==> src/rtl/coef_serializer_pkg.sv <==
// Shared types and helpers for the coefficient serializer: FSM encoding and
// counter-width helper used by the top level and the fetch controller.
package coef_serializer_pkg;

  typedef enum logic [1:0] {
    ST_IDLE  = 2'd0,
    ST_FETCH = 2'd1,
    ST_SHIFT = 2'd2,
    ST_DONE  = 2'd3
  } state_t;

  // Counter width that stays at least one bit wide for degenerate sizes.
  function automatic int cnt_width(input int n);
    return (n > 1) ? $clog2(n) : 1;
  endfunction

endpackage

==> src/rtl/coef_fetch_ctrl.sv <==
// Request/acknowledge fetch controller: holds req_in while collecting
// NR_STAGES coefficients and reports the slot index for each accepted word.
module coef_fetch_ctrl
  import coef_serializer_pkg::*;
#(
  parameter int NR_STAGES = 32,
  parameter int IDXW      = cnt_width(NR_STAGES)
) (
  input  logic            clk,
  input  logic            rst,
  input  logic            fetch_start,
  input  logic            ack_in,
  output logic            req_in,
  output logic            wr_en,
  output logic [IDXW-1:0] wr_idx,
  output logic            fetch_done
);

  logic            req_q, req_d;
  logic [IDXW-1:0] idx_q, idx_d;

  // An ack only counts while the request is up; the last slot drops the request.
  always_comb begin
    req_d      = req_q;
    idx_d      = idx_q;
    wr_en      = 1'b0;
    fetch_done = 1'b0;
    if (fetch_start) begin
      req_d = 1'b1;
      idx_d = '0;
    end else if (req_q && ack_in) begin
      wr_en = 1'b1;
      if (idx_q == IDXW'(NR_STAGES - 1)) begin
        req_d      = 1'b0;
        idx_d      = '0;
        fetch_done = 1'b1;
      end else begin
        idx_d = idx_q + IDXW'(1);
      end
    end
  end

  always_ff @(posedge clk or negedge rst) begin
    if (!rst) begin
      req_q <= 1'b0;
      idx_q <= '0;
    end else begin
      req_q <= req_d;
      idx_q <= idx_d;
    end
  end

  assign req_in = req_q;
  assign wr_idx = idx_q;

endmodule

==> src/rtl/coef_serializer.sv <==
// Fetches NR_STAGES parallel coefficients, then streams them bit-serially to
// the FIR wrapper: last coefficient first, each one LSB first.
module coef_serializer
  import coef_serializer_pkg::*;
#(
  parameter int NR_STAGES = 32,
  parameter int DWIDTH    = 16
) (
  input  logic              clk,
  input  logic              rst,
  input  logic              start,
  output logic              req_in,
  input  logic              ack_in,
  input  logic [0:DWIDTH-1] coef_in,
  output logic              h,
  output logic              h_enabled,
  output logic              busy,
  output logic              done
);

  localparam int IDXW = cnt_width(NR_STAGES);
  localparam int BITW = cnt_width(DWIDTH);

  state_t            state_q, state_d;
  logic              busy_q, busy_d;
  logic              done_q, done_d;
  logic              h_q, h_d;
  logic              h_en_q, h_en_d;
  logic [IDXW-1:0]   coef_cnt_q, coef_cnt_d;
  logic [BITW-1:0]   bit_cnt_q, bit_cnt_d;
  logic [0:DWIDTH-1] coef_buf_q [NR_STAGES];
  logic [0:DWIDTH-1] coef_buf_d [NR_STAGES];

  logic              fetch_start;
  logic              wr_en;
  logic [IDXW-1:0]   wr_idx;
  logic              fetch_done;

  assign fetch_start = (state_q == ST_IDLE) && start;

  coef_fetch_ctrl #(
    .NR_STAGES (NR_STAGES),
    .IDXW      (IDXW)
  ) u_fetch (
    .clk         (clk),
    .rst         (rst),
    .fetch_start (fetch_start),
    .ack_in      (ack_in),
    .req_in      (req_in),
    .wr_en       (wr_en),
    .wr_idx      (wr_idx),
    .fetch_done  (fetch_done)
  );

  always_comb begin
    coef_buf_d = coef_buf_q;
    if (wr_en) coef_buf_d[wr_idx] = coef_in;
  end

  // Buffer contents are don't-care after reset, so it has no reset branch.
  always_ff @(posedge clk) begin
    coef_buf_q <= coef_buf_d;
  end

  always_comb begin
    state_d    = state_q;
    busy_d     = busy_q;
    done_d     = 1'b0;
    h_d        = 1'b0;
    h_en_d     = 1'b0;
    coef_cnt_d = coef_cnt_q;
    bit_cnt_d  = bit_cnt_q;
    unique case (state_q)
      ST_IDLE: begin
        if (start) begin
          state_d = ST_FETCH;
          busy_d  = 1'b1;
        end
      end
      ST_FETCH: begin
        // The final word is still being written, so its LSB comes straight from coef_in.
        if (fetch_done) begin
          state_d    = ST_SHIFT;
          h_en_d     = 1'b1;
          h_d        = coef_in[DWIDTH-1];
          coef_cnt_d = IDXW'(NR_STAGES - 1);
          bit_cnt_d  = BITW'(DWIDTH - 1);
        end
      end
      ST_SHIFT: begin
        if (coef_cnt_q == '0 && bit_cnt_q == '0) begin
          state_d = ST_DONE;
          busy_d  = 1'b0;
          done_d  = 1'b1;
        end else begin
          if (bit_cnt_q == '0) begin
            coef_cnt_d = coef_cnt_q - IDXW'(1);
            bit_cnt_d  = BITW'(DWIDTH - 1);
          end else begin
            bit_cnt_d = bit_cnt_q - BITW'(1);
          end
          h_en_d = 1'b1;
          h_d    = coef_buf_q[coef_cnt_d][bit_cnt_d];
        end
      end
      ST_DONE: begin
        state_d = ST_IDLE;
      end
      default: begin
        state_d = ST_IDLE;
      end
    endcase
  end

  always_ff @(posedge clk or negedge rst) begin
    if (!rst) begin
      state_q    <= ST_IDLE;
      busy_q     <= 1'b0;
      done_q     <= 1'b0;
      h_q        <= 1'b0;
      h_en_q     <= 1'b0;
      coef_cnt_q <= '0;
      bit_cnt_q  <= '0;
    end else begin
      state_q    <= state_d;
      busy_q     <= busy_d;
      done_q     <= done_d;
      h_q        <= h_d;
      h_en_q     <= h_en_d;
      coef_cnt_q <= coef_cnt_d;
      bit_cnt_q  <= bit_cnt_d;
    end
  end

  assign h         = h_q;
  assign h_enabled = h_en_q;
  assign busy      = busy_q;
  assign done      = done_q;

endmodule

==> config.mk <==
export PLATFORM = ihp-sg13g2
export DESIGN_NAME = coef_serializer
export DESIGN_NICKNAME = d
export VERILOG_FILES = /design/src/rtl/coef_serializer_pkg.sv /design/src/rtl/coef_fetch_ctrl.sv /design/src/rtl/coef_serializer.sv
export SDC_FILE = /design/constraint.sdc
export NUM_CORES = 1
export LEC_CHECK = 0
export BUFFER_PORTS_ARGS = -buffer_cell sg13g2_buf_2
export CAP_MARGIN = 20
export CORE_ASPECT_RATIO = 0.75
export CORE_MARGIN = 24
export CORE_UTILIZATION = 50
export DETAILED_ROUTE_END_ITERATION = 6
export PLACE_DENSITY = 0.68
export SKIP_LAST_GASP = 1
export SYNTH_ARGS = -nofsm -noshare
export SYNTH_HDL_FRONTEND = slang
export SYNTH_SLANG_ARGS = --single-unit
==> constraint.sdc <==
create_clock -name clk -period 1.9 [get_ports clk]
set_input_delay 0.095 -clock clk [delete_from_list [all_inputs] [get_ports clk]]
set_output_delay 0.095 -clock clk [all_outputs]
set_load 0.02 [all_outputs]
==> impl_metrics.toml, run 1 <==
[run_status]
outcome = "finished, violations left"
failed_checks = "fanout limit, setup timing"

[synth]
seq_area_frac_synth_pct = 49.0
synthesis.area_um2 = 53300
synthDistinctLibCells = 36
synth.avg_cell_area_um2 = 19.4
netlist_instances = 2741
synth-seq-cells = 533
yosys_warnings = 1

[floorplanning]
top_level_ports = 25
die_area_um2 = 141000
chipHeight_um = 331
chipWidth_um = 425
number_of_rows_in_the_core_area = 74
taps = 0
placeableCoreArea_um2 = 105000
initial_core_utilization_pct = 50.5

[cells_and_area]
design.final.nets = 3719
mostFrequentLayoutCell = "mux2_1"
area_growth_pct = 23.6
end_of_flow_core_utilization_pct = 62.5
stdcell_area_um2 = 65900
post_layout_nonfiller_instances = 3711
antenna_cells_inserted = 0
drive_above_1_share_pct = 12.3
final_cell_mix = "643 x mux2_1, 529 x dfrbpq_1, 512 x tiehi"

[placed_design]
port_buffers = 24
placed_cells_incl_taps = 3566
globalplace.congestion = 0.580
placement.cell_area_um2 = 60300
detailed_place_hpwl_um = 109000
detailedPlace.worstSlack_ns = -0.474

[timing]
final.setup.tns_ns = -0.296
tightest_slew_ns = 0.426
finalMaxSlewViolations = 0
setup_viol = 1
layout_worst_path_cycle_share_pct = 116
final.min_clock_period_ns = 2.20
slew-limit-headroom_pct = 83.0
timing.fmax_ghz = 0.455
hold_slack_ns = 0.0707
rsz0062_at_grt = "yes"
setup_ws_ns = -0.296
fanout_violations = 1
report.final.hold_viol_count = 0
clock_skew_ns = 0.0112

[cts]
htree_levels = 4
cts-buffers-inserted = 84
clock-sinks = 533
cts-root-buf = "buf_16"
worst_skew_pair.late_latency_ns = 0.34
tritoncts_clock_tree = "built"
clk_pin_slew_worst_paths_ns = 0.03
cts_buffer_depth = 3

[critical_path]
startpoint_type = "flip-flop"
rr_worst_depth = 15
worst_setup_path_startpoint = "bit_cnt_q[3]"
timing.critical_path.slowest_cell_delay_ns = 0.20
critPathRequiredTime_ns = 2.11
slowest_stage = "a22oi_1"
timing.critical_path.mode_cell = "buf_2"
crit_chain = "nor4_2 > buf_2 > buf_8 > buf_2 > xnor2_1 > buf_2 > buf_8 > a22oi_1 > a221oi_1 > a221oi_1 > buf_2 > a21o_1 > a22oi_1 > a221oi_1 > or3_1"
crit_arrival_ns = 2.40
ff2ff_setup_slack_ns = -0.30
path_delay_family = "compound AO/OA/AOI/OAI gates"
critical_register_to_register_path_startpoint = "bit_cnt_q[3]"
crit_buf_inv = 6
critPathCaptureType = "flip-flop"
path_max_fanout = 7
ws_path_type = "flip-flop to flip-flop"
end_of_the_worst_register_to_register_path = "h"

[detailed_routing]
num_vias = 24700
drt_iter0_drc = 1972
drt-wirelength-per-cell_um = 37.7
metal3WireLength_um = 65300
detail_route.drc_violations = 0
finalWirelength_um = 140000
metal2_length_um = 63100
wl_metal4_um = 9900
drt_first_pass_iters = 5
via_per_inst = 6.65
detail-route-antenna-nets = 0

[global_routing]
overall_overflow_remaining_after_global_route = 0
first_global_vias = 24700
grt_pass1_wl_um = 201000
antenna_found_initial = 0
grt_use_total_pct = 12.6
grt_start_max_net_pins = 17

[hold_path]
hold_depth = 2
worstHoldPathType = "primary input to flip-flop"
worst_hold_path.endpoint = "coef_buf_q[482]"
min_from = "coef_in[13]"

[pwr]
leakage_nw = 2990
vdd_ir_drop_max_mv = 22.6
totalPowerFinal_mw = 43.8
pwr_density_cell_nw_per_um2 = 665

[flow_run]
cap_viol_max_count = 0
==> worst max-delay path by stage <==
stage,endpoint,slack [ns],cells after the start
2_1_floorplan,h,0.15,14
3_3_place_gp,h,-0.43,10
3_5_place_dp,h,-0.47,10
4_1_cts,h,-0.22,14
5_1_grt,h,-0.38,15
6_report,h,-0.30,15
==> registers in the layout, summed over array words and instances (netlist names) <==
| register | count |
|---|---|
| u_fetch.req_in | 1 |
| coef_buf_q | 512 |
| coef_cnt_q | 5 |
| bit_cnt_q | 4 |
| h_enabled | 1 |
| state_q | 2 |
| busy | 1 |
| done | 1 |
| u_fetch.wr_idx | 5 |
| h | 1 |
==> repair_timing <==
action	in CTS	in global routing
setup buffers	22	22
hold endpoints to repair	26	1
gates resized for setup	50	58
setup endpoints to repair	1	30
pin swaps	25	52
hold buffers	7	1
==> final cells by class <==
| cell class | count | area, µm² |
|---|---|---|
| Tie cell | 512 | 3720 |
| Inverter | 50 | 272 |
| Timing Repair Buffer | 687 | 7380 |
| Fill cell | 4968 | 39500 |
| Multi-Input combinational cell | 1831 | 24000 |
| Sequential cell | 533 | 26100 |
| Clock buffer | 98 | 4420 |
==> cell families (layout without fill, tap and decap cells) <==
kind of cell / after synthesis / in the layout / share of synthesized area, %
xor gates and xnor gates: 10 / 10 / 0.272
buffers and inverters: 376 / 835 / 6.38
muxes: 671 / 671 / 23.9
and+or+nand+nor: 655 / 655 / 11.0
other: 1 / 512 / 0.0136
DFF: 533 / 533 / 49.0
AOI/OAI and AO/OA: 495 / 495 / 9.49
==> cell usage after synthesis <==
master | count | share of area, %
a21o_1 | 15 | 0.36
a21oi_1 | 138 | 2.4
a21oi_2 | 1 | 0.027
a221oi_1 | 70 | 1.9
a22oi_1 | 70 | 1.4
and2_1 | 70 | 1.2
and3_1 | 12 | 0.29
and4_1 | 3 | 0.082
buf_1 | 116 | 1.6
buf_2 | 154 | 2.6
buf_4 | 48 | 1.3
buf_8 | 8 | 0.35
dfrbpq_1 | 533 | 49
inv_1 | 50 | 0.51
mux2_1 | 644 | 22
mux4_1 | 27 | 1.9
nand2_1 | 127 | 1.7
nand2_2 | 3 | 0.061
nand2b_1 | 91 | 1.5
nand3_1 | 70 | 1.2
nand3b_1 | 8 | 0.19
nand4_1 | 18 | 0.37
nor2_1 | 91 | 1.2
nor2_2 | 6 | 0.12
nor2b_1 | 24 | 0.41
nor3_1 | 69 | 1.2
nor3_2 | 3 | 0.092
nor4_1 | 22 | 0.45
nor4_2 | 1 | 0.041
o21ai_1 | 201 | 3.4
or2_1 | 18 | 0.31
or3_1 | 12 | 0.29
or4_1 | 7 | 0.19
tiehi | 1 | 0.014
xnor2_1 | 6 | 0.16
xor2_1 | 4 | 0.11
==> per-layer routing <==
metal | up-vias | global-route usage, % | share of wire, %
Metal2 | 11600 | 28.4 | 45
Metal1 | 11600 | - | -
Metal4 | 90 | 0.902 | 7.1
Metal3 | 1326 | 21.4 | 47
Metal5 | - | 0.344 | 1.0
==> power breakdown <==
group          switching, mW  internal (mW)  total [mW]
registers               2.08           21.4        23.5
clock network           3.61           7.44        11.1
logic                   4.30           4.96        9.26
total                   10.0           33.8        43.8
No activity file was read; power rests on OpenSTA's default activity.
==> inputs of run 2 (changes only) <==
Settings changed: CTS_BUF_LIST set to sg13g2_buf_4.
==> impl_metrics.toml, run 2 (synthesized netlist as in run 1, its figures left out) <==
[global_routing]
grt_start_max_net_pins = 17
first_global_vias = 24800
antenna_found_initial = 0
grt_use_total_pct = 12.4
overall_overflow_remaining_after_global_route = 0
grt_pass1_wl_um = 199000

[cts]
cts-buffers-inserted = 106
cts_buffer_depth = 3
tritoncts_clock_tree = "built"
htree_levels = 4
clk_pin_slew_worst_paths_ns = 0.05
worst_skew_pair.late_latency_ns = 0.52
clock-sinks = 533
cts-root-buf = "buf_4"

[pwr]
pwr_density_cell_nw_per_um2 = 596
leakage_nw = 3030
vdd_ir_drop_max_mv = 18.5

[detailed_routing]
drt_iter0_drc = 1938
metal3WireLength_um = 65600
wl_metal4_um = 10100
via_per_inst = 6.53
finalWirelength_um = 138000
drt_first_pass_iters = 5
detail_route.drc_violations = 0
detail-route-antenna-nets = 0
metal2_length_um = 61700
num_vias = 24800
drt-wirelength-per-cell_um = 36.5

[timing]
tightest_slew_ns = 0.445
fanout_violations = 1
setup_viol = 1
final.setup.tns_ns = -0.343
final.min_clock_period_ns = 2.24
clock_skew_ns = 0.0203
timing.fmax_ghz = 0.446
layout_worst_path_cycle_share_pct = 118
slew-limit-headroom_pct = 82.3
setup_ws_ns = -0.343
report.final.hold_viol_count = 0
finalMaxSlewViolations = 0
hold_slack_ns = 0.197
rsz0062_at_grt = "yes"

[floorplanning]
chipWidth_um = 425
number_of_rows_in_the_core_area = 74
top_level_ports = 25
taps = 0
die_area_um2 = 141000
placeableCoreArea_um2 = 105000
chipHeight_um = 331
initial_core_utilization_pct = 50.5

[critical_path]
ws_path_type = "flip-flop to flip-flop"
path_max_fanout = 6
critPathRequiredTime_ns = 2.29
crit_arrival_ns = 2.64
critPathCaptureType = "flip-flop"
startpoint_type = "flip-flop"
ff2ff_setup_slack_ns = -0.34

[cells_and_area]
drive_above_1_share_pct = 12.7
largest_register_ff_count = 512
registers.top_by_ff_count = "coef_buf_q"
stdcell_area_um2 = 63400
area_growth_pct = 19.0
post_layout_nonfiller_instances = 3791
mostFrequentLayoutCell = "mux2_1"
nFillCells = 5264
design.final.nets = 3750
area.sequential_um2 = 26100
final_cell_mix = "642 x mux2_1, 527 x dfrbpq_1, 512 x tiehi"
antenna_cells_inserted = 0
footprint_of_the_multi_input_gates_um2 = 23900

[run_status]
outcome = "finished, violations left"
failed_checks = "fanout limit, setup timing"

[placed_design]
detailedPlace.worstSlack_ns = -0.474
port_buffers = 24
globalplace.congestion = 0.580
placed_cells_incl_taps = 3566
placement.cell_area_um2 = 60300
detailed_place_hpwl_um = 109000

[flow_run]
cap_viol_max_count = 0

[hold_path]
worstHoldPathType = "primary input to async pin"
[run 2: cell count changes in the layout (fill, tap and decap cells not counted), sizes merged]
| cell | before | now |
|---|---|---|
| buf | 777 | 790 |
| dlygate4sd3 | 8 | 19 |
| inv | 50 | 106 |
[run 2: final timing paths]
path	endpoint	depth (start not counted)	from
worst min register to register	busy	2	busy
min in group clk	coef_buf_q[85]	3	coef_in[10]
worst max-delay path	h	12	bit_cnt_q[0]
worst min-delay path	u_fetch.wr_idx[0]	2	rst
max in group asynchronous	bit_cnt_q[3]	4	rst
worst max register to register	h	12	bit_cnt_q[0]
[run 2: per-stage QoR]
step           util (%)  power (mW)
6_report           60.1        37.8
5_1_grt            60.1        39.2
4_1_cts            59.8        37.5
3_5_place_dp       57.2        32.4
3_3_place_gp       57.2        32.1
2_1_floorplan         -        29.0
[run 2: worst max-delay path, stage by stage (launching register included)]
cell	delay, ns
dfrbpq_2	0.20
or4_2	0.30
buf_1	0.11
buf_2	0.10
nor2_2	0.12
buf_4	0.18
a221oi_1	0.10
o21ai_1	0.07
nand3_1	0.26
a21o_1	0.18
a22oi_1	0.20
a221oi_1	0.13
or3_1	0.17
[run 2: per-layer routing]
layer   share of wire, %  track usage (%)
Metal2                45             28.2
Metal3                47             21.4
Metal4               7.3            0.703
Metal5              0.66            0.172
[run 2: repair_timing]
item	in CTS	in global routing
endpoints found under the setup margin	1	10
pin swaps	22	44
setup buffers	22	21
hold buffers	19	0
endpoints found under the hold margin	102	0
gates resized for setup	39	43
[run 2: where the power goes]
group / internal, mW / switching [mW] / total [mW]
Sequential: 21.3 / 2.06 / 23.4
Combinational: 4.97 / 4.29 / 9.26
Clock: 2.30 / 2.86 / 5.16
[run 2: cell type report]
type	instances	area share, %
clock buffer	113	2.59
clock inverter	56	0.558
inverter	50	0.429
multi-input combinational	1831	37.8
sequential	533	41.2
tie	512	5.86
timing repair buffer	696	11.6
==> inputs of run 3 (changes only) <==
--- a/config.mk
+++ b/config.mk
@@ -13,2 +13,3 @@
 export CTS_BUF_LIST = sg13g2_buf_4
+export CTS_CLUSTER_DIAMETER = 50
 export DETAILED_ROUTE_END_ITERATION = 6
==> constraint.sdc (replaced) <==
create_clock -name clk -period 2.7 [get_ports clk]
set_input_delay 0.135 -clock clk [delete_from_list [all_inputs] [get_ports clk]]
set_output_delay 0.135 -clock clk [all_outputs]
set_load 0.1 [all_outputs]
==> impl_metrics.toml, run 3 (synthesized netlist as in run 1, its figures left out) <==
[run_status]
outcome = "finished, violations left"
failed_checks = "fanout limit"

[timing]
layout_worst_path_cycle_share_pct = 98.9
slew-limit-headroom_pct = 77.7
rsz0062_at_grt = "no"
finalMaxSlewViolations = 0
tightest_slew_ns = 0.559
final.setup.tns_ns = 0
clock_skew_ns = 0.0298
timing.fmax_ghz = 0.374
final.min_clock_period_ns = 2.67
report.final.hold_viol_count = 0
fanout_violations = 1
setup_viol = 0

[detailed_routing]
wl_metal4_um = 9170
drt-wirelength-per-cell_um = 38.7
drt_first_pass_iters = 5
detail-route-antenna-nets = 0
drt_iter0_drc = 1914
routed.top_layer = "Metal5"
num_vias = 23800
detail_route.drc_violations = 0
metal3WireLength_um = 65600
via_per_inst = 6.75
metal2_length_um = 60000
finalWirelength_um = 136000

[cells_and_area]
area.sequential_um2 = 26100
footprint_of_the_multi_input_gates_um2 = 23800
registers.top_by_ff_count = "coef_buf_q"
drive_above_1_share_pct = 6.67
largest_register_ff_count = 512
area_growth_pct = 11.7
mostFrequentLayoutCell = "mux2_1"
final_cell_mix = "644 x mux2_1, 533 x dfrbpq_1, 512 x tiehi"
design.final.nets = 3490
nFillCells = 5468
antenna_cells_inserted = 0

[cts]
htree_levels = 4
clock-sinks = 533
worst_skew_pair.late_latency_ns = 0.52
cts-root-buf = "buf_4"
tritoncts_clock_tree = "built"
setup_fix_buffers_added_after_clock_tree_synthesis = 0
clk_pin_slew_worst_paths_ns = 0.06
cts_buffer_depth = 3
cts-buffers-inserted = 98

[floorplanning]
chipWidth_um = 425
taps = 0
die_area_um2 = 141000
top_level_ports = 25
chipHeight_um = 331
placeableCoreArea_um2 = 105000
number_of_rows_in_the_core_area = 74
initial_core_utilization_pct = 50.5

[pwr]
vdd_ir_drop_max_mv = 7.72
leakage_nw = 3200
pwr_density_cell_nw_per_um2 = 441
totalPowerFinal_mw = 26.2

[critical_path]
rr_worst_depth = 12
slowest_stage = "buf_1"
critPathCaptureType = "flip-flop"
crit_arrival_ns = 3.05
crit_chain = "buf_1 > inv_1 > buf_1 > buf_1 > mux4_1 > nor2_1 > o21ai_1 > nand4_1 > a221oi_1 > o21ai_1 > a22oi_1 > or3_1"
ws_path_type = "flip-flop to flip-flop"
critical_register_to_register_path_startpoint = "coef_cnt_q[1]"
timing.critical_path.mode_cell = "buf_1"
timing.critical_path.slowest_cell_delay_ns = 0.32
critPathRequiredTime_ns = 3.07
worst_setup_path_startpoint = "coef_cnt_q[1]"
ff2ff_setup_slack_ns = 0.03
end_of_the_worst_register_to_register_path = "h"
path_max_fanout = 8
startpoint_type = "flip-flop"

[global_routing]
first_global_vias = 24000
grt_start_max_net_pins = 17
grt_pass1_wl_um = 196000
antenna_found_initial = 0
grt_use_total_pct = 12.3
overall_overflow_remaining_after_global_route = 0

[hold_path]
worstHoldPathType = "primary input to flip-flop"
worst_hold_path.endpoint = "coef_buf_q[461]"
min_from = "coef_in[2]"
hold_depth = 4

[placed_design]
detailed_place_hpwl_um = 106000
globalplace.congestion = 0.630
port_buffers = 24

[flow_run]
cap_viol_max_count = 0
run 3: metal layers:
layer	up-vias	global-route usage, %
Metal2	11200	27.0
Metal4	112	0.857
Metal1	11200	-
Metal5	-	0.251
Metal3	1260	21.6
run 3: per-stage QoR:
step                      hold WS, ns  util, %  cells  area (µm²)  setup slack (ns)
after floorplan                 0.232        -   3252       57000             0.947
after global placement          0.292     54.3   3352       57200            0.0360
after detailed placement        0.305     54.3   3352       57200            0.0534
after CTS                      0.0999     56.5   3523       59500            0.0261
after global routing           0.0734     56.5   3523       59500           0.00446
final                           0.124     56.5   3523       59500            0.0294
run 3: how the worst max path moves through the flow:
stage	slack, ns	to	cells past startpoint
floorplan	0.95	coef_buf_q[198]	9
global placement	0.04	h	11
detailed placement	0.05	h	11
global route	0.004	h	12
CTS	0.03	h	11
finish	0.03	h	12
run 3: power by group:
group	internal [mW]	total [mW]	switching [mW]
Sequential	15.0	16.4	1.44
Clock	1.64	3.74	2.09
Combinational	3.16	6.06	2.91
run 3: area by class of cell:
cell class	count	area share [%]
clock inverter	40	0.598
multi-input combinational	1831	39.9
tie	512	6.24
sequential	533	43.9
inverter	50	0.457
clock buffer	113	2.76
timing repair buffer	444	6.15
run 3: timing repair:
| action | 4_1_cts | 5_1_grt |
|---|---|---|
| resized for setup | 0 | 7 |
| hold buffers | 18 | 0 |
| hold endpoints to repair | 78 | 0 |
| setup endpoints to repair | 0 | 1 |
run 3: worst max-delay path, delay by kind of cell (launching register included):
family                 cells  cell delay [ns]
DFF                        1             0.27
AOI/OAI and AO/OA          4             0.64
and+or+nand+nor            3             0.39
buffers and inverters      4             0.99
muxes                      1             0.25
